[src/rtl/bus_downsizer.sv]
// Wide-to-narrow Wishbone bridge: splits one 128-bit pipelined request into
// 32-bit lane transfers for the selected lanes and reassembles the read data.
module bus_downsizer #(
    parameter int unsigned AW      = 28,
    parameter int unsigned LGLANES = 2
) (
    input  logic                  i_clk,
    input  logic                  i_reset,
    input  logic                  i_s_cyc,
    input  logic                  i_s_stb,
    input  logic                  i_s_we,
    input  logic [AW-1:0]         i_s_addr,
    input  logic [127:0]          i_s_data,
    input  logic [15:0]           i_s_sel,
    output logic                  o_s_ack,
    output logic                  o_s_stall,
    output logic                  o_s_err,
    output logic [127:0]          o_s_data,
    output logic                  o_m_cyc,
    output logic                  o_m_stb,
    output logic                  o_m_we,
    output logic [AW+LGLANES-1:0] o_m_addr,
    output logic [31:0]           o_m_data,
    output logic [3:0]            o_m_sel,
    input  logic                  i_m_ack,
    input  logic                  i_m_stall,
    input  logic                  i_m_err,
    input  logic [31:0]           i_m_data
);

    localparam int unsigned NLANES = 1 << LGLANES;
    localparam int unsigned CW     = LGLANES + 1;

    localparam logic [0:0] IDLE = 1'b0;
    localparam logic [0:0] BUSY = 1'b1;

    // Lane 0 occupies the most significant word / sel nibble.
    function automatic logic [NLANES-1:0] sel_mask(input logic [15:0] sel);
        logic [NLANES-1:0] m;
        m = '0;
        for (int l = 0; l < int'(NLANES); l++) begin
            m[l] = |sel[(int'(NLANES) - 1 - l) * 4 +: 4];
        end
        return m;
    endfunction

    function automatic logic [LGLANES-1:0] first_lane(input logic [NLANES-1:0] m);
        logic [LGLANES-1:0] f;
        f = '0;
        for (int l = int'(NLANES) - 1; l >= 0; l--) begin
            if (m[l]) begin
                f = LGLANES'(l);
            end
        end
        return f;
    endfunction

    function automatic logic [NLANES-1:0] lane_bit(input logic [LGLANES-1:0] l);
        return NLANES'(1) << l;
    endfunction

    function automatic logic [CW-1:0] popcount(input logic [NLANES-1:0] m);
        logic [CW-1:0] c;
        c = '0;
        for (int l = 0; l < int'(NLANES); l++) begin
            c = c + CW'(m[l]);
        end
        return c;
    endfunction

    function automatic logic [31:0] lane_word(input logic [127:0] d, input logic [LGLANES-1:0] l);
        int idx;
        idx = int'(NLANES) - 1 - int'(l);
        return d[idx * 32 +: 32];
    endfunction

    function automatic logic [3:0] lane_sel(input logic [15:0] s, input logic [LGLANES-1:0] l);
        int idx;
        idx = int'(NLANES) - 1 - int'(l);
        return s[idx * 4 +: 4];
    endfunction

    function automatic logic [127:0] put_word(input logic [127:0] d, input logic [LGLANES-1:0] l,
                                              input logic [31:0] w);
        logic [127:0] r;
        int idx;
        r   = d;
        idx = int'(NLANES) - 1 - int'(l);
        r[idx * 32 +: 32] = w;
        return r;
    endfunction

    logic [0:0]            state, state_nxt;
    logic [AW-1:0]         req_addr, req_addr_nxt;
    logic [127:0]          req_data, req_data_nxt;
    logic [15:0]           req_sel, req_sel_nxt;
    logic [NLANES-1:0]     issue_mask, issue_mask_nxt;
    logic [NLANES-1:0]     ack_mask, ack_mask_nxt;
    logic [CW-1:0]         issue_cnt, issue_cnt_nxt;
    logic [CW-1:0]         ack_cnt, ack_cnt_nxt;
    logic [CW-1:0]         n_sel, n_sel_nxt;
    logic [127:0]          rdata, rdata_nxt;

    logic                  m_cyc_nxt, m_stb_nxt, m_we_nxt;
    logic [AW+LGLANES-1:0] m_addr_nxt;
    logic [31:0]           m_data_nxt;
    logic [3:0]            m_sel_nxt;
    logic                  s_ack_nxt, s_err_nxt;
    logic [127:0]          s_data_nxt;

    logic [NLANES-1:0]     in_mask;
    logic [NLANES-1:0]     issue_rem;
    logic [LGLANES-1:0]    new_lane;
    logic [LGLANES-1:0]    next_lane;
    logic [LGLANES-1:0]    ack_lane;

    assign o_s_stall = (state == BUSY);

    // Next-state and next-output logic
    always_comb begin
        state_nxt      = state;
        req_addr_nxt   = req_addr;
        req_data_nxt   = req_data;
        req_sel_nxt    = req_sel;
        issue_mask_nxt = issue_mask;
        ack_mask_nxt   = ack_mask;
        issue_cnt_nxt  = issue_cnt;
        ack_cnt_nxt    = ack_cnt;
        n_sel_nxt      = n_sel;
        rdata_nxt      = rdata;
        m_cyc_nxt      = o_m_cyc;
        m_stb_nxt      = o_m_stb;
        m_we_nxt       = o_m_we;
        m_addr_nxt     = o_m_addr;
        m_data_nxt     = o_m_data;
        m_sel_nxt      = o_m_sel;
        s_ack_nxt      = 1'b0;
        s_err_nxt      = 1'b0;
        s_data_nxt     = o_s_data;

        in_mask   = sel_mask(i_s_sel);
        new_lane  = first_lane(in_mask);
        issue_rem = issue_mask & ~lane_bit(first_lane(issue_mask));
        next_lane = first_lane(issue_rem);
        ack_lane  = first_lane(ack_mask);

        case (state)
            IDLE: begin
                if (i_s_cyc && i_s_stb) begin
                    req_addr_nxt = i_s_addr;
                    req_data_nxt = i_s_data;
                    req_sel_nxt  = i_s_sel;
                    m_we_nxt     = i_s_we;
                    if (in_mask == '0) begin
                        s_ack_nxt  = 1'b1;
                        s_data_nxt = '0;
                    end else begin
                        state_nxt      = BUSY;
                        m_cyc_nxt      = 1'b1;
                        m_stb_nxt      = 1'b1;
                        issue_mask_nxt = in_mask;
                        ack_mask_nxt   = in_mask;
                        issue_cnt_nxt  = '0;
                        ack_cnt_nxt    = '0;
                        n_sel_nxt      = popcount(in_mask);
                        rdata_nxt      = '0;
                        m_addr_nxt     = {i_s_addr, new_lane};
                        m_data_nxt     = lane_word(i_s_data, new_lane);
                        m_sel_nxt      = lane_sel(i_s_sel, new_lane);
                    end
                end
            end
            BUSY: begin
                if (!i_s_cyc) begin
                    state_nxt = IDLE;
                    m_cyc_nxt = 1'b0;
                    m_stb_nxt = 1'b0;
                end else if (i_m_err && o_m_cyc) begin
                    state_nxt = IDLE;
                    m_cyc_nxt = 1'b0;
                    m_stb_nxt = 1'b0;
                    s_err_nxt = 1'b1;
                end else begin
                    if (o_m_stb && !i_m_stall) begin
                        issue_mask_nxt = issue_rem;
                        issue_cnt_nxt  = issue_cnt + CW'(1);
                        if (issue_rem == '0) begin
                            m_stb_nxt = 1'b0;
                        end else begin
                            m_addr_nxt = {req_addr, next_lane};
                            m_data_nxt = lane_word(req_data, next_lane);
                            m_sel_nxt  = lane_sel(req_sel, next_lane);
                        end
                    end
                    // Only count acks that answer an already-issued lane
                    if (i_m_ack && o_m_cyc && (ack_cnt < issue_cnt)) begin
                        rdata_nxt    = put_word(rdata, ack_lane, i_m_data);
                        ack_mask_nxt = ack_mask & ~lane_bit(ack_lane);
                        ack_cnt_nxt  = ack_cnt + CW'(1);
                        if (ack_cnt_nxt == n_sel) begin
                            state_nxt  = IDLE;
                            m_cyc_nxt  = 1'b0;
                            m_stb_nxt  = 1'b0;
                            s_ack_nxt  = 1'b1;
                            s_data_nxt = rdata_nxt;
                        end
                    end
                end
            end
            default: begin
                state_nxt = IDLE;
                m_cyc_nxt = 1'b0;
                m_stb_nxt = 1'b0;
            end
        endcase
    end

    // State and output registers
    always_ff @(posedge i_clk) begin
        if (i_reset) begin
            state      <= IDLE;
            req_addr   <= '0;
            req_data   <= '0;
            req_sel    <= '0;
            issue_mask <= '0;
            ack_mask   <= '0;
            issue_cnt  <= '0;
            ack_cnt    <= '0;
            n_sel      <= '0;
            rdata      <= '0;
            o_m_cyc    <= 1'b0;
            o_m_stb    <= 1'b0;
            o_m_we     <= 1'b0;
            o_m_addr   <= '0;
            o_m_data   <= '0;
            o_m_sel    <= '0;
            o_s_ack    <= 1'b0;
            o_s_err    <= 1'b0;
            o_s_data   <= '0;
        end else begin
            state      <= state_nxt;
            req_addr   <= req_addr_nxt;
            req_data   <= req_data_nxt;
            req_sel    <= req_sel_nxt;
            issue_mask <= issue_mask_nxt;
            ack_mask   <= ack_mask_nxt;
            issue_cnt  <= issue_cnt_nxt;
            ack_cnt    <= ack_cnt_nxt;
            n_sel      <= n_sel_nxt;
            rdata      <= rdata_nxt;
            o_m_cyc    <= m_cyc_nxt;
            o_m_stb    <= m_stb_nxt;
            o_m_we     <= m_we_nxt;
            o_m_addr   <= m_addr_nxt;
            o_m_data   <= m_data_nxt;
            o_m_sel    <= m_sel_nxt;
            o_s_ack    <= s_ack_nxt;
            o_s_err    <= s_err_nxt;
            o_s_data   <= s_data_nxt;
        end
    end

endmodule

[config.mk]
export PLATFORM = ihp-sg13g2
export DESIGN_NAME = bus_downsizer
export DESIGN_NICKNAME = d
export VERILOG_FILES = /design/src/rtl/bus_downsizer.sv
export SDC_FILE = /design/constraint.sdc
export NUM_CORES = 1
export LEC_CHECK = 0
export ABC_AREA = 1
export BUFFER_PORTS_ARGS = -buffer_cell sg13g2_buf_2
export CAP_MARGIN = 20
export CORE_MARGIN = 20
export CORE_UTILIZATION = 50
export DETAILED_ROUTE_END_ITERATION = 6
export MAX_ROUTING_LAYER = Metal4
export PLACE_DENSITY = 0.71
export SYNTH_ARGS = -nofsm -noshare
export SYNTH_HDL_FRONTEND = slang
export SYNTH_SLANG_ARGS = --single-unit
[constraint.sdc]
create_clock -name i_clk -period 1.83 [get_ports i_clk]
set_input_delay 0.0915 -clock i_clk [delete_from_list [all_inputs] [get_ports i_clk]]
set_output_delay 0.0915 -clock i_clk [all_outputs]
set_load 0.05 [all_outputs]
==> Word-level counts from Yosys, hierarchy flattened <==
Index checks and enable logic that the tools add are counted.
{ "totals": {"register_bits": 517, "inputBits": 212, "word_cells": 177} }
{ "op_classes": {"add_sub_neg": 9, "order_cmp": 1, "n_eq_ne": 12, "n_shift": 8, "n_mux": 100, "bitwise_logic": 7, "reduce_logical": 21} }
{ "ops": {"columns": ["cell", "n"], "rows": [
  ["128-bit two-way mux", 11],
  ["128-bit one-hot mux with 2 select lines", 2],
  ["128-bit by 8-bit indexed part select with 32-bit output", 2],
  ["32-bit two-way mux", 6],
  ["30-bit two-way mux", 6],
  ["128-bit bitwise mux", 1],
  ["32-bit by 33-bit variable shift with 128-bit output (first input constant)", 1],
  ["32-bit by 33-bit indexed part select with 128-bit output", 1],
  ["32-bit one-hot mux with 2 select lines", 1],
  ["30-bit one-hot mux with 2 select lines", 1],
  ["4-bit two-way mux", 14],
  ["8-bit negation with 33-bit output", 1],
  ["2-bit two-way mux", 16],
  ["16-bit by 5-bit indexed part select with 4-bit output", 2],
  ["1-bit two-way mux", 25],
  ["3-bit two-way mux", 8],
  ["4-bit one-hot mux with 2 select lines", 3],
  ["4-bit OR reduction", 4],
  ["2-bit != test (second input constant)", 6],
  ["3-bit one-hot mux with 2 select lines", 2],
  ["6-bit AND reduction", 2],
  ["5-bit AND reduction", 2],
  ["2-bit by 2-bit subtractor with 3-bit output (first input constant)", 3],
  ["4-bit AND", 2],
  ["other kinds (19)", 36]
]} }

==> Depth between registers and ports, before layout <==
Gate-level depths: netlist (run 1).
{ "logic_depth": {"depth_word": 18, "ltp_mapped": 16, "mapped_depth_nobuf": 13} }

==> Least setup slack after synthesis (run 1) <==
Ideal clock, no wire load.
{ "synth_path": {"path_kind": "reg-to-reg", "start": "register state (netlist: o_s_stall)", "end": "register o_s_data[103]", "setup_ns": 0.121, "arrival_time_ns": 1.324, "required_ns": 1.709, "setup_slack_ns": 0.386, "path_stages_with_launch": 15, "n_path_buf": 7, "synth_period_minus_slack_ns": 1.444, "path_cell_list": "dfrbpq_1 buf_2 nor2_1 buf_2 inv_1 buf_2 a22oi_1 buf_4 nand2_2 buf_4 inv_2 buf_8 buf_8 nor2_1 nor2_1"} }
{ "synth_between": {"elab_chain_cells": 3} }
{ "synth_rtl": {"columns": ["item", "line", "text"], "rows": [
  ["start, declared", "93", "logic [0:0] state, state_nxt;"],
  ["start signal, assigned", "241", "state <= state_nxt;"],
  ["1-bit NOT (no source line)", null, null],
  ["2-bit != test (no source line)", null, null],
  ["6-bit AND reduction (no source line)", null, null],
  ["end signal, assigned", "259", "o_s_data <= s_data_nxt;"],
  ["end, declared", "18", "output logic [127:0] o_s_data,"]
]} }
Parallel ways exist; a longest one is shown, timed or not.
A chain may end at the register's enable or synchronous reset.

==> Final worst setup path (run 1) <==
{ "layout_path": {"start": "input port i_s_sel[9]", "end": "register rdata[93]"} }
{ "layout_between": {"elab_chain_cells": 4} }
{ "layout_rtl": {"columns": ["item", "line", "text"], "rows": [
  ["start, declared", "14", "input logic [15:0] i_s_sel,"],
  ["4-bit OR reduction", "42", "m[l] = |sel[(int'(NLANES) - 1 - l) * 4 +: 4];"],
  ["4-bit zero test", "154", "if (in_mask == '0) begin"],
  ["2-bit != test (no source line)", null, null],
  ["5-bit AND reduction (no source line)", null, null],
  ["end signal, assigned", "250", "rdata <= rdata_nxt;"],
  ["end, declared", "102", "logic [127:0] rdata, rdata_nxt;"]
]} }
No other way between the ends.

==> impl_metrics.env, run 1 <==
export IMPL_syn_area_sq_mm=0.05016
export IMPL_clkTransAtPathRegs_ns=0.02
export IMPL_timing_max_slew_rel_slack_pct=82.55
export IMPL_synth_top_cell_by_area="sg13g2_dfrbpq_1"
export IMPL_synth_top_cells_by_area="sg13g2_dfrbpq_1 (50%), sg13g2_o21ai_1 (11%), sg13g2_a21oi_1 (9.7%)"
export IMPL_gp_congestion=0.7574
export IMPL_synth_cells=3443
export IMPL_hold_viol=0
export IMPL_critical_path_required_ns=2.04
export IMPL_final_min_period_over_clock_period_pct=97.69
export IMPL_area_growth_synth_to_final_pct=30.74
export IMPL_max_freq_mhz=559.4
export IMPL_final_cell_mix="sg13g2_o21ai_1 (592), sg13g2_a21oi_1 (536), sg13g2_dfrbpq_1 (517), sg13g2_tiehi (517), sg13g2_buf_2 (469)"
export IMPL_ff_latch_area_sq_mm=0.02533
export IMPL_maxcap_viol_count=0
export IMPL_worst_clock_skew_ns=0.01343
export IMPL_hold_slack_ns=0.09649
export IMPL_cts_made_buffers=82
export IMPL_chipHeight_um=356.7
export IMPL_io_pins=412
export IMPL_tritoncts="built"
export IMPL_setup_total_negative_slack_ns=0
export IMPL_die_width_um=356.7
export IMPL_detail_route_iter0_violations=1543
export IMPL_effective_utilization_at_floorplan_pct=50.54
export IMPL_clk_root_buffer_cell="sg13g2_buf_16"
export IMPL_globalRoute_totalOverflow=0
export IMPL_drcViolationCount=0
export IMPL_port_buffers=411
export IMPL_synthesis_yosys_warnings=1
export IMPL_rsz0062_at_grt="yes"
export IMPL_antenna_violations_before_repair=0
export IMPL_clockBufferDepth=3
export IMPL_pwr_share_clk_pct=37.0
export IMPL_power_frac_seq_pct=53.0
export IMPL_place_detailed_instances=4557
export IMPL_hold_path_class="input pin to flop"
export IMPL_worstSetupPathType="input pin to flop"
export IMPL_avgViaCountPerCell=5.626
export IMPL_critical_path_endpoint_type="flop"
export IMPL_netlist_area_leader_share_pct=50.50
export IMPL_synth_seq_cells=517
export IMPL_netsw_w=0.005903
export IMPL_cp_data_arrival_time_ns=1.99
export IMPL_switching_share_pct=19.14
export IMPL_nNetsFinal=5030
export IMPL_ys_flop_type="sg13g2_dfrbpq_1"
export IMPL_grt_first_pass_wirelength_mm=192.5
export IMPL_antenna_cells=0
export IMPL_transition_time_at_the_pin_with_the_least_slew_margin_ns=0.4376
export IMPL_avgSynthCellArea_sq_um=14.57
export IMPL_drt_antenna_violating_nets=0
export IMPL_post_route_cells_drive_above_1_share_pct=12.75
export IMPL_cts_htree_levels=4
export IMPL_fin_crit_period_ns=1.788
export IMPL_outcome="finished, violations left"
export IMPL_cts_sink_count=517
export IMPL_clk_insertion_delay_late_ns=0.34
export IMPL_maximum_number_of_pins_on_one_net_before_global_route_repair=17
export IMPL_post_drt_wl_per_cell_um=26.79
export IMPL_first_pass_detailed_route_iteration_total=5
export IMPL_fin_total_pwr_w=0.03084
export IMPL_comb_power_share_pct=10.0
export IMPL_p_per_area_mw_per_mm2=470.3
export IMPL_timing_max_transition_violations_final=0
export IMPL_intPower_w=0.02493
export IMPL_slowest_delay_ns=0.37
export IMPL_crit_chain="dlygate4sd3_1 > buf_2 > nor2_1 > nand2_2 > nor2_2 > nand2_2 > nand2_2 > inv_2 > a21oi_1 > buf_8 > buf_8 > buf_2 > buf_8 > buf_1 > o21ai_1 > a21oi_1"
export IMPL_p_leak_nw=2537
export IMPL_die_area_sq_mm=0.1272
export IMPL_fillerInstances=4920
export IMPL_crit_path_max_fanout=8
export IMPL_layout_commonest_cell="sg13g2_o21ai_1"
export IMPL_hpwl_mm=98.47
export IMPL_total_number_of_tap_cells=0
export IMPL_fanout_violations=1
export IMPL_timing_critical_path_from="i_s_sel[9]"
export IMPL_hold_path_startpoint="i_m_stall"
export IMPL_ys_seq_area_share_pct=50.50
export IMPL_stdcell_count=4832
export IMPL_violations_in_the_final_reports="fanout limit"
export IMPL_path_buf_inv=8
export IMPL_cpMaxStageDelayCell="sg13g2_dlygate4sd3_1"
export IMPL_sort_of_element_at_the_start_of_the_critical_path="input pin"
export IMPL_placement_rows=83
export IMPL_first_global_vias=27100
export IMPL_route_vias_total=27180
export IMPL_placeableCoreArea_sq_mm=0.09924
export IMPL_global_route_usage_total_pct=17.93
export IMPL_multi_input_area_sq_mm=0.01964
export IMPL_reg2reg_from="o_s_stall"
export IMPL_overall_routed_net_length_mm=129.4
export IMPL_finalSetupViolations=0
export IMPL_max_vdd_ir_drop_mv=12.96
export IMPL_worst_path_dominant_cell_family="buffers and inverters"
export IMPL_post_synth_num_cell_types=30
-- stage by stage --
step	util, %	area, sq um	setup WS [ns]
CTS	66.05	65550	0.02513
floorplan	-	53900	0.3856
global placement	58.68	58230	0.06659
global route	66.07	65570	-0.01672
finish	66.07	65570	0.04227
detailed placement	58.69	58250	-0.06214
-- cell type report --
cell class	instances	area share (%)
timing repair buffer	1069	16.02
tie	517	5.722
multi-input combinational	2283	29.96
clock buffer	98	6.746
sequential	517	38.62
inverter	348	2.936
-- Yosys cell counts, drive strengths merged (2+ instances only) --
cell type,count
nand3,116
dfrbpq,517
nand2,426
xnor2,6
nor3,16
o21ai,592
nor2b,40
xor2,2
a21o,6
a21oi,536
inv,348
nand3b,73
buf,294
a22oi,9
nor2,386
nand2b,71
-- metal layers --
metal   vias up  global-route usage [%]  routed length (um)  share of wire, %
Metal3     1042                   21.78               60780                47
Metal5        -                       -                   0                 0
Metal1    13920                       -                   -                 -
Metal2    12220                   30.30               61170                47
Metal4        0                  0.7114                7501               5.8
-- tightest hold or removal path, delay by kind of cell --
kind            cells  cell delay (ns)
simple gates        2             0.10
compound gates      2             0.13
buf+inv             1             0.06
-- repair_timing --
| item | in CTS | in global routing |
|---|---|---|
| hold endpoints to repair | 203 | 0 |
| endpoints found under the setup margin | 0 | 71 |
| hold buffers | 176 | 0 |
| gates resized for setup | 0 | 10 |
| setup buffers | 0 | 1 |
-- worst paths after layout --
check	end	slack [ns]	depth (start not counted)
worst max-delay path	rdata[93]	0.04	16
worst min-delay path	o_m_stb	0.1	5
worst max register to register	o_s_data[43]	0.10	10
worst min register to register	req_addr[18]	0.29	2
-- registers in the layout, summed over array words and instances (netlist names) --
name,flops
o_s_data,128
rdata,128
req_data,128
o_m_data,32
o_m_addr,30
req_addr,28
req_sel,16
ack_mask,4
issue_mask,4
o_m_sel,4
ack_cnt,3
issue_cnt,3
n_sel,3
o_m_cyc,1
o_m_stb,1
o_m_we,1
o_s_ack,1
o_s_err,1
o_s_stall,1
-- power groups by stage --
stage | clock [W] | combinational, W | sequential [W]
4_1_cts | 0.0115 | 0.00301 | 0.0163
6_report | 0.0114 | 0.00310 | 0.0163
3_3_place_gp | 0 | 0.00273 | 0.0164
5_1_grt | 0.0119 | 0.00338 | 0.0164
2_1_floorplan | 0 | 0.00152 | 0.0167
3_5_place_dp | 0 | 0.00276 | 0.0165
-- logic make-up (layout without fill, tap and decap cells) --
group | Yosys count | after routing | synth area share (%)
AND/OR/NAND/NOR | 1132 | 1132 | 18.17
flip-flops | 517 | 517 | 50.50
other | 1 | 517 | 0.01447
buffers and inverters | 642 | 1515 | 10.33
AO/OA/AOI/OAI | 1143 | 1143 | 20.75
XOR/XNOR | 8 | 8 | 0.2315
Power figures use the tool's default switching activity.
==> run 2: changes to the inputs <==
Settings changed: CELL_PAD_IN_SITES_DETAIL_PLACEMENT from default to 1, CELL_PAD_IN_SITES_GLOBAL_PLACEMENT from default to 2, CORE_UTILIZATION 50 to 37, PLACE_DENSITY 0.71 to 0.81.
==> impl_metrics.env, run 2 (same netlist as run 1, synthesis figures left out) <==
export IMPL_placeableCoreArea_sq_mm=0.1334
export IMPL_rsz0062_at_grt="yes"
export IMPL_die_area_sq_mm=0.1666
export IMPL_reg2reg_from="ack_mask[0]"
export IMPL_final_cell_mix="sg13g2_o21ai_1 (592), sg13g2_a21oi_1 (536), sg13g2_tiehi (517)"
export IMPL_maximum_number_of_pins_on_one_net_before_global_route_repair=17
export IMPL_violations_in_the_final_reports="fanout limit"
export IMPL_finalSetupViolations=0
export IMPL_switching_share_pct=19.35
export IMPL_crit_path_capture="o_m_data[11]"
export IMPL_maxcap_viol_count=0
export IMPL_area_growth_synth_to_final_pct=31.56
export IMPL_crit_path_max_fanout=7
export IMPL_comb_power_share_pct=10.2
export IMPL_place_detailed_instances=4567
export IMPL_clk_root_buffer_cell="sg13g2_buf_16"
export IMPL_first_global_vias=28130
export IMPL_hold_path_class="input pin to flop"
export IMPL_avgViaCountPerCell=5.484
export IMPL_first_pass_detailed_route_iteration_total=5
export IMPL_fin_total_pwr_w=0.03096
export IMPL_power_frac_seq_pct=52.7
export IMPL_globalRoute_totalOverflow=0
export IMPL_stdcell_count=4847
export IMPL_cp_data_arrival_time_ns=1.97
export IMPL_nNetsFinal=5045
export IMPL_netsw_w=0.005991
export IMPL_gp_congestion=0.6855
export IMPL_final_min_period_over_clock_period_pct=95.43
export IMPL_biggestRegsByFlops="o_s_data (128), rdata (128), req_data (128)"
export IMPL_outcome="finished, violations left"
export IMPL_chipHeight_um=408.2
export IMPL_worstRegToRegCells=8
export IMPL_cpMaxStageDelayCell="sg13g2_dlygate4sd3_1"
export IMPL_max_vdd_ir_drop_mv=14.34
export IMPL_pwr_share_clk_pct=37.0
export IMPL_placement_rows=96
export IMPL_clockBufferDepth=3
export IMPL_io_pins=412
export IMPL_global_route_usage_total_pct=14.92
export IMPL_intPower_w=0.02497
export IMPL_antenna_cells=0
export IMPL_crit_chain="dlygate4sd3_1 > buf_2 > nor2_2 > nand3_1 > nor2_2 > buf_1 > inv_2 > nor2_1 > nor2_1 > buf_8 > buf_1 > nand2_1 > nand3_1 > nor2_1 > nor2_1"
export IMPL_max_freq_mhz=572.6
export IMPL_p_leak_nw=4146
export IMPL_cts_made_buffers=82
export IMPL_reg2reg_capture_point="rdata[19]"
export IMPL_critical_path_endpoint_type="flop"
export IMPL_grt_first_pass_wirelength_mm=208.7
export IMPL_fillerInstances=9435
export IMPL_worstSetupPathType="input pin to flop"
export IMPL_post_drt_wl_per_cell_um=29.27
export IMPL_fanout_violations=1
export IMPL_clk_insertion_delay_late_ns=0.35
export IMPL_timing_critical_path_from="i_s_sel[15]"
export IMPL_fin_crit_period_ns=1.746
export IMPL_port_buffers=411
export IMPL_route_vias_total=26580
export IMPL_total_number_of_tap_cells=0
export IMPL_final_core_utilization_pct=49.45
export IMPL_timing_max_slew_rel_slack_pct=81.48
export IMPL_sort_of_element_at_the_start_of_the_critical_path="input pin"
export IMPL_clkTransAtPathRegs_ns=0.03
export IMPL_cts_htree_levels=4
export IMPL_p_per_area_mw_per_mm2=469.3
export IMPL_cts_sink_count=517
export IMPL_hpwl_mm=110.4
export IMPL_die_width_um=408.2
export IMPL_tritoncts="built"
export IMPL_detail_route_iter0_violations=1343
export IMPL_post_route_cells_drive_above_1_share_pct=13.60
export IMPL_drcViolationCount=0
export IMPL_effective_utilization_at_floorplan_pct=37.59
export IMPL_overall_routed_net_length_mm=141.9
export IMPL_timing_max_transition_violations_final=0
export IMPL_hold_viol=0
export IMPL_slowest_delay_ns=0.38
export IMPL_r2r_setup_slack_ns=0.16
export IMPL_layout_commonest_cell="sg13g2_o21ai_1"
export IMPL_transition_time_at_the_pin_with_the_least_slew_margin_ns=0.4644
export IMPL_worst_clock_skew_ns=0.01840
export IMPL_cp_common_cell="sg13g2_nor2_1"
export IMPL_drt_antenna_violating_nets=0
export IMPL_antenna_violations_before_repair=0
export IMPL_critical_path_required_ns=2.05
[run 2: cell types whose count changed in the layout (fill, tap and decap cells not counted), sizes merged]
cell / before / now
buf: 991 / 1006
[run 2: layer usage]
layer | wire length (um) | vias to the layer above | global-route usage, %
Metal4 | 3588 | 0 | 0.1737
Metal2 | 76070 | 12230 | 26.87
Metal1 | - | 13970 | -
Metal3 | 62230 | 389 | 17.17
Metal5 | 0 | - | -
[run 2: worst min path at each step]
stage               startpoint   endpoint  slack [ns]  cells after the start
finish               i_m_stall    o_m_stb        0.07                      5
global route         i_m_stall    o_m_stb        0.03                      5
CTS                    i_s_cyc  o_s_stall        0.01                      5
detailed placement      i_s_we     o_m_we        0.26                      3
global placement        i_s_we     o_m_we        0.26                      3
floorplan              i_m_err    o_s_err        0.18                      2
[run 2: cell type report]
type / instances / area (sq um) / area share (%)
flip-flops and latches: 517 / 25330 / 38.39
multi-input cells: 2283 / 19650 / 29.78
repair buffers: 1084 / 10900 / 16.52
clock buffers: 98 / 4424 / 6.704
tie cells: 517 / 3752 / 5.686
inverters: 348 / 1927 / 2.920
[run 2: repair_timing]
action,4_1_cts,5_1_grt
hold buffers,176,0
pin swaps,1,3
endpoints found under the hold margin,203,0
gates resized for setup,1,10
endpoints found under the setup margin,35,76
setup buffers,4,2
[run 2: power by group through the flow]
stage | combinational (W) | sequential, W | clock [W]
global route | 0.00350 | 0.0164 | 0.0120
detailed placement | 0.00289 | 0.0165 | 0
CTS | 0.00314 | 0.0163 | 0.0116
floorplan | 0.00152 | 0.0167 | 0
global placement | 0.00285 | 0.0164 | 0
finish | 0.00316 | 0.0163 | 0.0115
[run 2: critical path: cells and delay by family]
kind	cells	cell delay, ns
buf+inv	6	0.96
simple gates	9	0.91
[run 2: metrics by stage]
| step | hold slack [ns] | setup TNS [ns] | worst slack [ns] | instance area (sq um) |
|---|---|---|---|---|
| finish | 0.07456 | 0 | 0.08354 | 65980 |
| global route | 0.03014 | -0.006917 | -0.006917 | 65980 |
| CTS | 0.01275 | 0 | 0.02921 | 65950 |
| detailed placement | 0.2622 | -2.958 | -0.1610 | 58610 |
| global placement | 0.2586 | 0 | 0.06279 | 58570 |
| floorplan | 0.1835 | 0 | 0.3856 | 53900 |
==> run 3: changes to the inputs <==
Settings changed: CORE_ASPECT_RATIO from default to 0.8.
==> impl_metrics.env, run 3 (same netlist as run 1, synthesis figures left out) <==
export IMPL_clk_root_buffer_cell="sg13g2_buf_16"
export IMPL_grt_first_pass_wirelength_mm=214.8
export IMPL_die_width_um=451.6
export IMPL_clk_insertion_delay_late_ns=0.34
export IMPL_die_area_sq_mm=0.1668
export IMPL_postCtsSetupRepairBufs=0
export IMPL_maximum_number_of_pins_on_one_net_before_global_route_repair=17
export IMPL_overall_routed_net_length_mm=145.7
export IMPL_violations_in_the_final_reports="fanout limit"
export IMPL_critical_path_required_ns=2.04
export IMPL_timing_max_transition_violations_final=0
export IMPL_critical_path_endpoint_type="flop"
export IMPL_layout_commonest_cell="sg13g2_o21ai_1"
export IMPL_globalRoute_totalOverflow=0
export IMPL_post_route_design_area_sq_mm=0.06607
export IMPL_cts_made_buffers=82
export IMPL_area_growth_synth_to_final_pct=31.73
export IMPL_worst_hold_path_num_cells=4
export IMPL_post_dp_cell_area_sq_mm=0.05876
export IMPL_hpwl_mm=115.3
export IMPL_max_freq_mhz=574.8
export IMPL_placeableCoreArea_sq_mm=0.1337
export IMPL_io_pins=412
export IMPL_route_vias_total=26480
export IMPL_slowest_delay_ns=0.39
export IMPL_hold_path_startpoint="i_s_cyc"
export IMPL_cp_data_arrival_time_ns=1.95
export IMPL_final_cell_mix="sg13g2_o21ai_1 (592), sg13g2_a21oi_1 (535), sg13g2_dfrbpq_1 (517), sg13g2_tiehi (517), sg13g2_buf_2 (485)"
export IMPL_transition_time_at_the_pin_with_the_least_slew_margin_ns=0.4060
export IMPL_routedLengthmetal2_mm=72.85
export IMPL_fin_crit_period_ns=1.740
export IMPL_worstRegToRegCells=8
export IMPL_worst_clock_skew_ns=0.01218
export IMPL_sort_of_element_at_the_start_of_the_critical_path="input pin"
export IMPL_hold_path_class="input pin to flop"
export IMPL_timing_max_slew_rel_slack_pct=83.81
export IMPL_reg2reg_from="ack_mask[0]"
export IMPL_maxcap_viol_count=0
export IMPL_hold_viol=0
export IMPL_first_pass_detailed_route_iteration_total=4
export IMPL_worstSetupPathType="input pin to flop"
export IMPL_reg2reg_capture_point="rdata[96]"
export IMPL_cpMaxStageDelayCell="sg13g2_dlygate4sd3_1"
export IMPL_max_vdd_ir_drop_mv=21.22
export IMPL_final_min_period_over_clock_period_pct=95.07
export IMPL_multi_input_area_sq_mm=0.01967
export IMPL_ff_latch_area_sq_mm=0.02533
export IMPL_switching_share_pct=19.62
export IMPL_metal3_length_mm=70.06
export IMPL_avgViaCountPerCell=5.461
export IMPL_total_number_of_tap_cells=0
export IMPL_setup_total_negative_slack_ns=0
export IMPL_post_route_cells_drive_above_1_share_pct=13.65
export IMPL_chipHeight_um=369.3
export IMPL_cts_sink_count=517
export IMPL_post_drt_wl_per_cell_um=30.05
export IMPL_biggestRegsByFlops="o_s_data (128), rdata (128), req_data (128)"
export IMPL_r2r_setup_slack_ns=0.14
export IMPL_drcViolationCount=0
export IMPL_port_buffers=411
export IMPL_route_metal4_wl_mm=2.795
export IMPL_comb_power_share_pct=10.2
export IMPL_fillerInstances=9427
export IMPL_detail_route_iter0_violations=1050
export IMPL_finalSetupViolations=0
export IMPL_netsw_w=0.006098
export IMPL_clockBufferDepth=3
export IMPL_placement_rows=86
export IMPL_outcome="finished, violations left"
export IMPL_p_leak_nw=4161
export IMPL_timing_hold_worst_endpoint="o_s_err"
export IMPL_clkTransAtPathRegs_ns=0.02
export IMPL_tritoncts="built"
export IMPL_cts_htree_levels=4
export IMPL_first_global_vias=28840
export IMPL_antenna_cells=0
export IMPL_nNetsFinal=5047
export IMPL_global_route_usage_total_pct=15.26
export IMPL_power_frac_seq_pct=52.6
export IMPL_p_per_area_mw_per_mm2=470.3
export IMPL_cp_common_cell="sg13g2_nand2_1"
export IMPL_antenna_violations_before_repair=0
export IMPL_intPower_w=0.02497
export IMPL_gp_congestion=0.6788
export IMPL_rsz0062_at_grt="no"
export IMPL_crit_path_max_fanout=8
export IMPL_crit_chain="dlygate4sd3_1 > buf_2 > inv_2 > nand2_1 > nor2_2 > buf_1 > nand2_1 > nand2_1 > nand2_1 > buf_8 > buf_2 > buf_4 > nand2_1 > nand3_1 > nand3_1 > nand2_1 > a21oi_1"
export IMPL_pwr_share_clk_pct=37.2
export IMPL_fanout_violations=1
export IMPL_effective_utilization_at_floorplan_pct=37.51
export IMPL_drt_antenna_violating_nets=0
## run 3: cell types whose count changed in the layout (fill, tap and decap cells not counted), sizes merged
cell	delta
dlygate4sd3	-2
buf	+4
## run 3: repair_timing
| action | 4_1_cts | 5_1_grt |
|---|---|---|
| resized for setup | 0 | 12 |
| hold endpoints to repair | 194 | 0 |
| hold buffers | 174 | 0 |
| setup endpoints to repair | 0 | 61 |
## run 3: routing by layer
metal | vias up | share of wire, % | GRT usage [%]
Metal1 | 13960 | - | -
Metal5 | - | 0 | -
Metal4 | 0 | 1.9 | 0.1591
Metal2 | 12170 | 50 | 25.10
Metal3 | 353 | 48 | 19.52
## run 3: area by class of cell
class                   instances  share of cell area [%]
repair buffers               1086                   16.61
tie cells                     517                   5.679
multi-input cells            2283                   29.77
flip-flops and latches        517                   38.34
clock buffers                  98                   6.695
inverters                     348                   2.914
## run 3: worst max-delay path: cells and delay by family
kind            cells  cell delay [ns]
buf+inv             7             1.04
simple gates        9             0.74
compound gates      1             0.09
## run 3: stage by stage
stage	total power (W)	hold slack (ns)	setup WS [ns]	utilization, %	instances
after global placement	0.01931	0.2700	0.03283	43.94	4576
after detailed placement	0.01937	0.2724	0.009942	43.94	4577
final	0.03107	0.1359	0.09013	49.41	4849
after floorplan	0.01825	0.1835	0.3856	-	3959
after global routing	0.03198	0.08648	0.001458	49.41	4849
after CTS	0.03115	0.07039	0.06831	49.38	4849
## run 3: how the worst max path moves through the flow
stage	from	end	slack, ns	depth (start not counted)
5_1_grt	o_s_stall	o_m_addr[19]	0.001	9
3_3_place_gp	i_s_cyc	req_addr[16]	0.03	12
2_1_floorplan	o_s_stall	o_s_data[103]	0.39	14
4_1_cts	issue_mask[0]	o_m_sel[1]	0.07	11
6_report	i_s_sel[7]	o_m_data[16]	0.09	17
3_5_place_dp	i_s_cyc	req_addr[16]	0.01	12
## run 3: power groups by stage
stage                     sequential, W  combinational [W]  clock, W
after global placement           0.0164            0.00286         0
after CTS                        0.0163            0.00315    0.0117
final                            0.0163            0.00318    0.0116
after floorplan                  0.0167            0.00152         0
after global routing             0.0164            0.00351    0.0121
after detailed placement         0.0165            0.00291         0
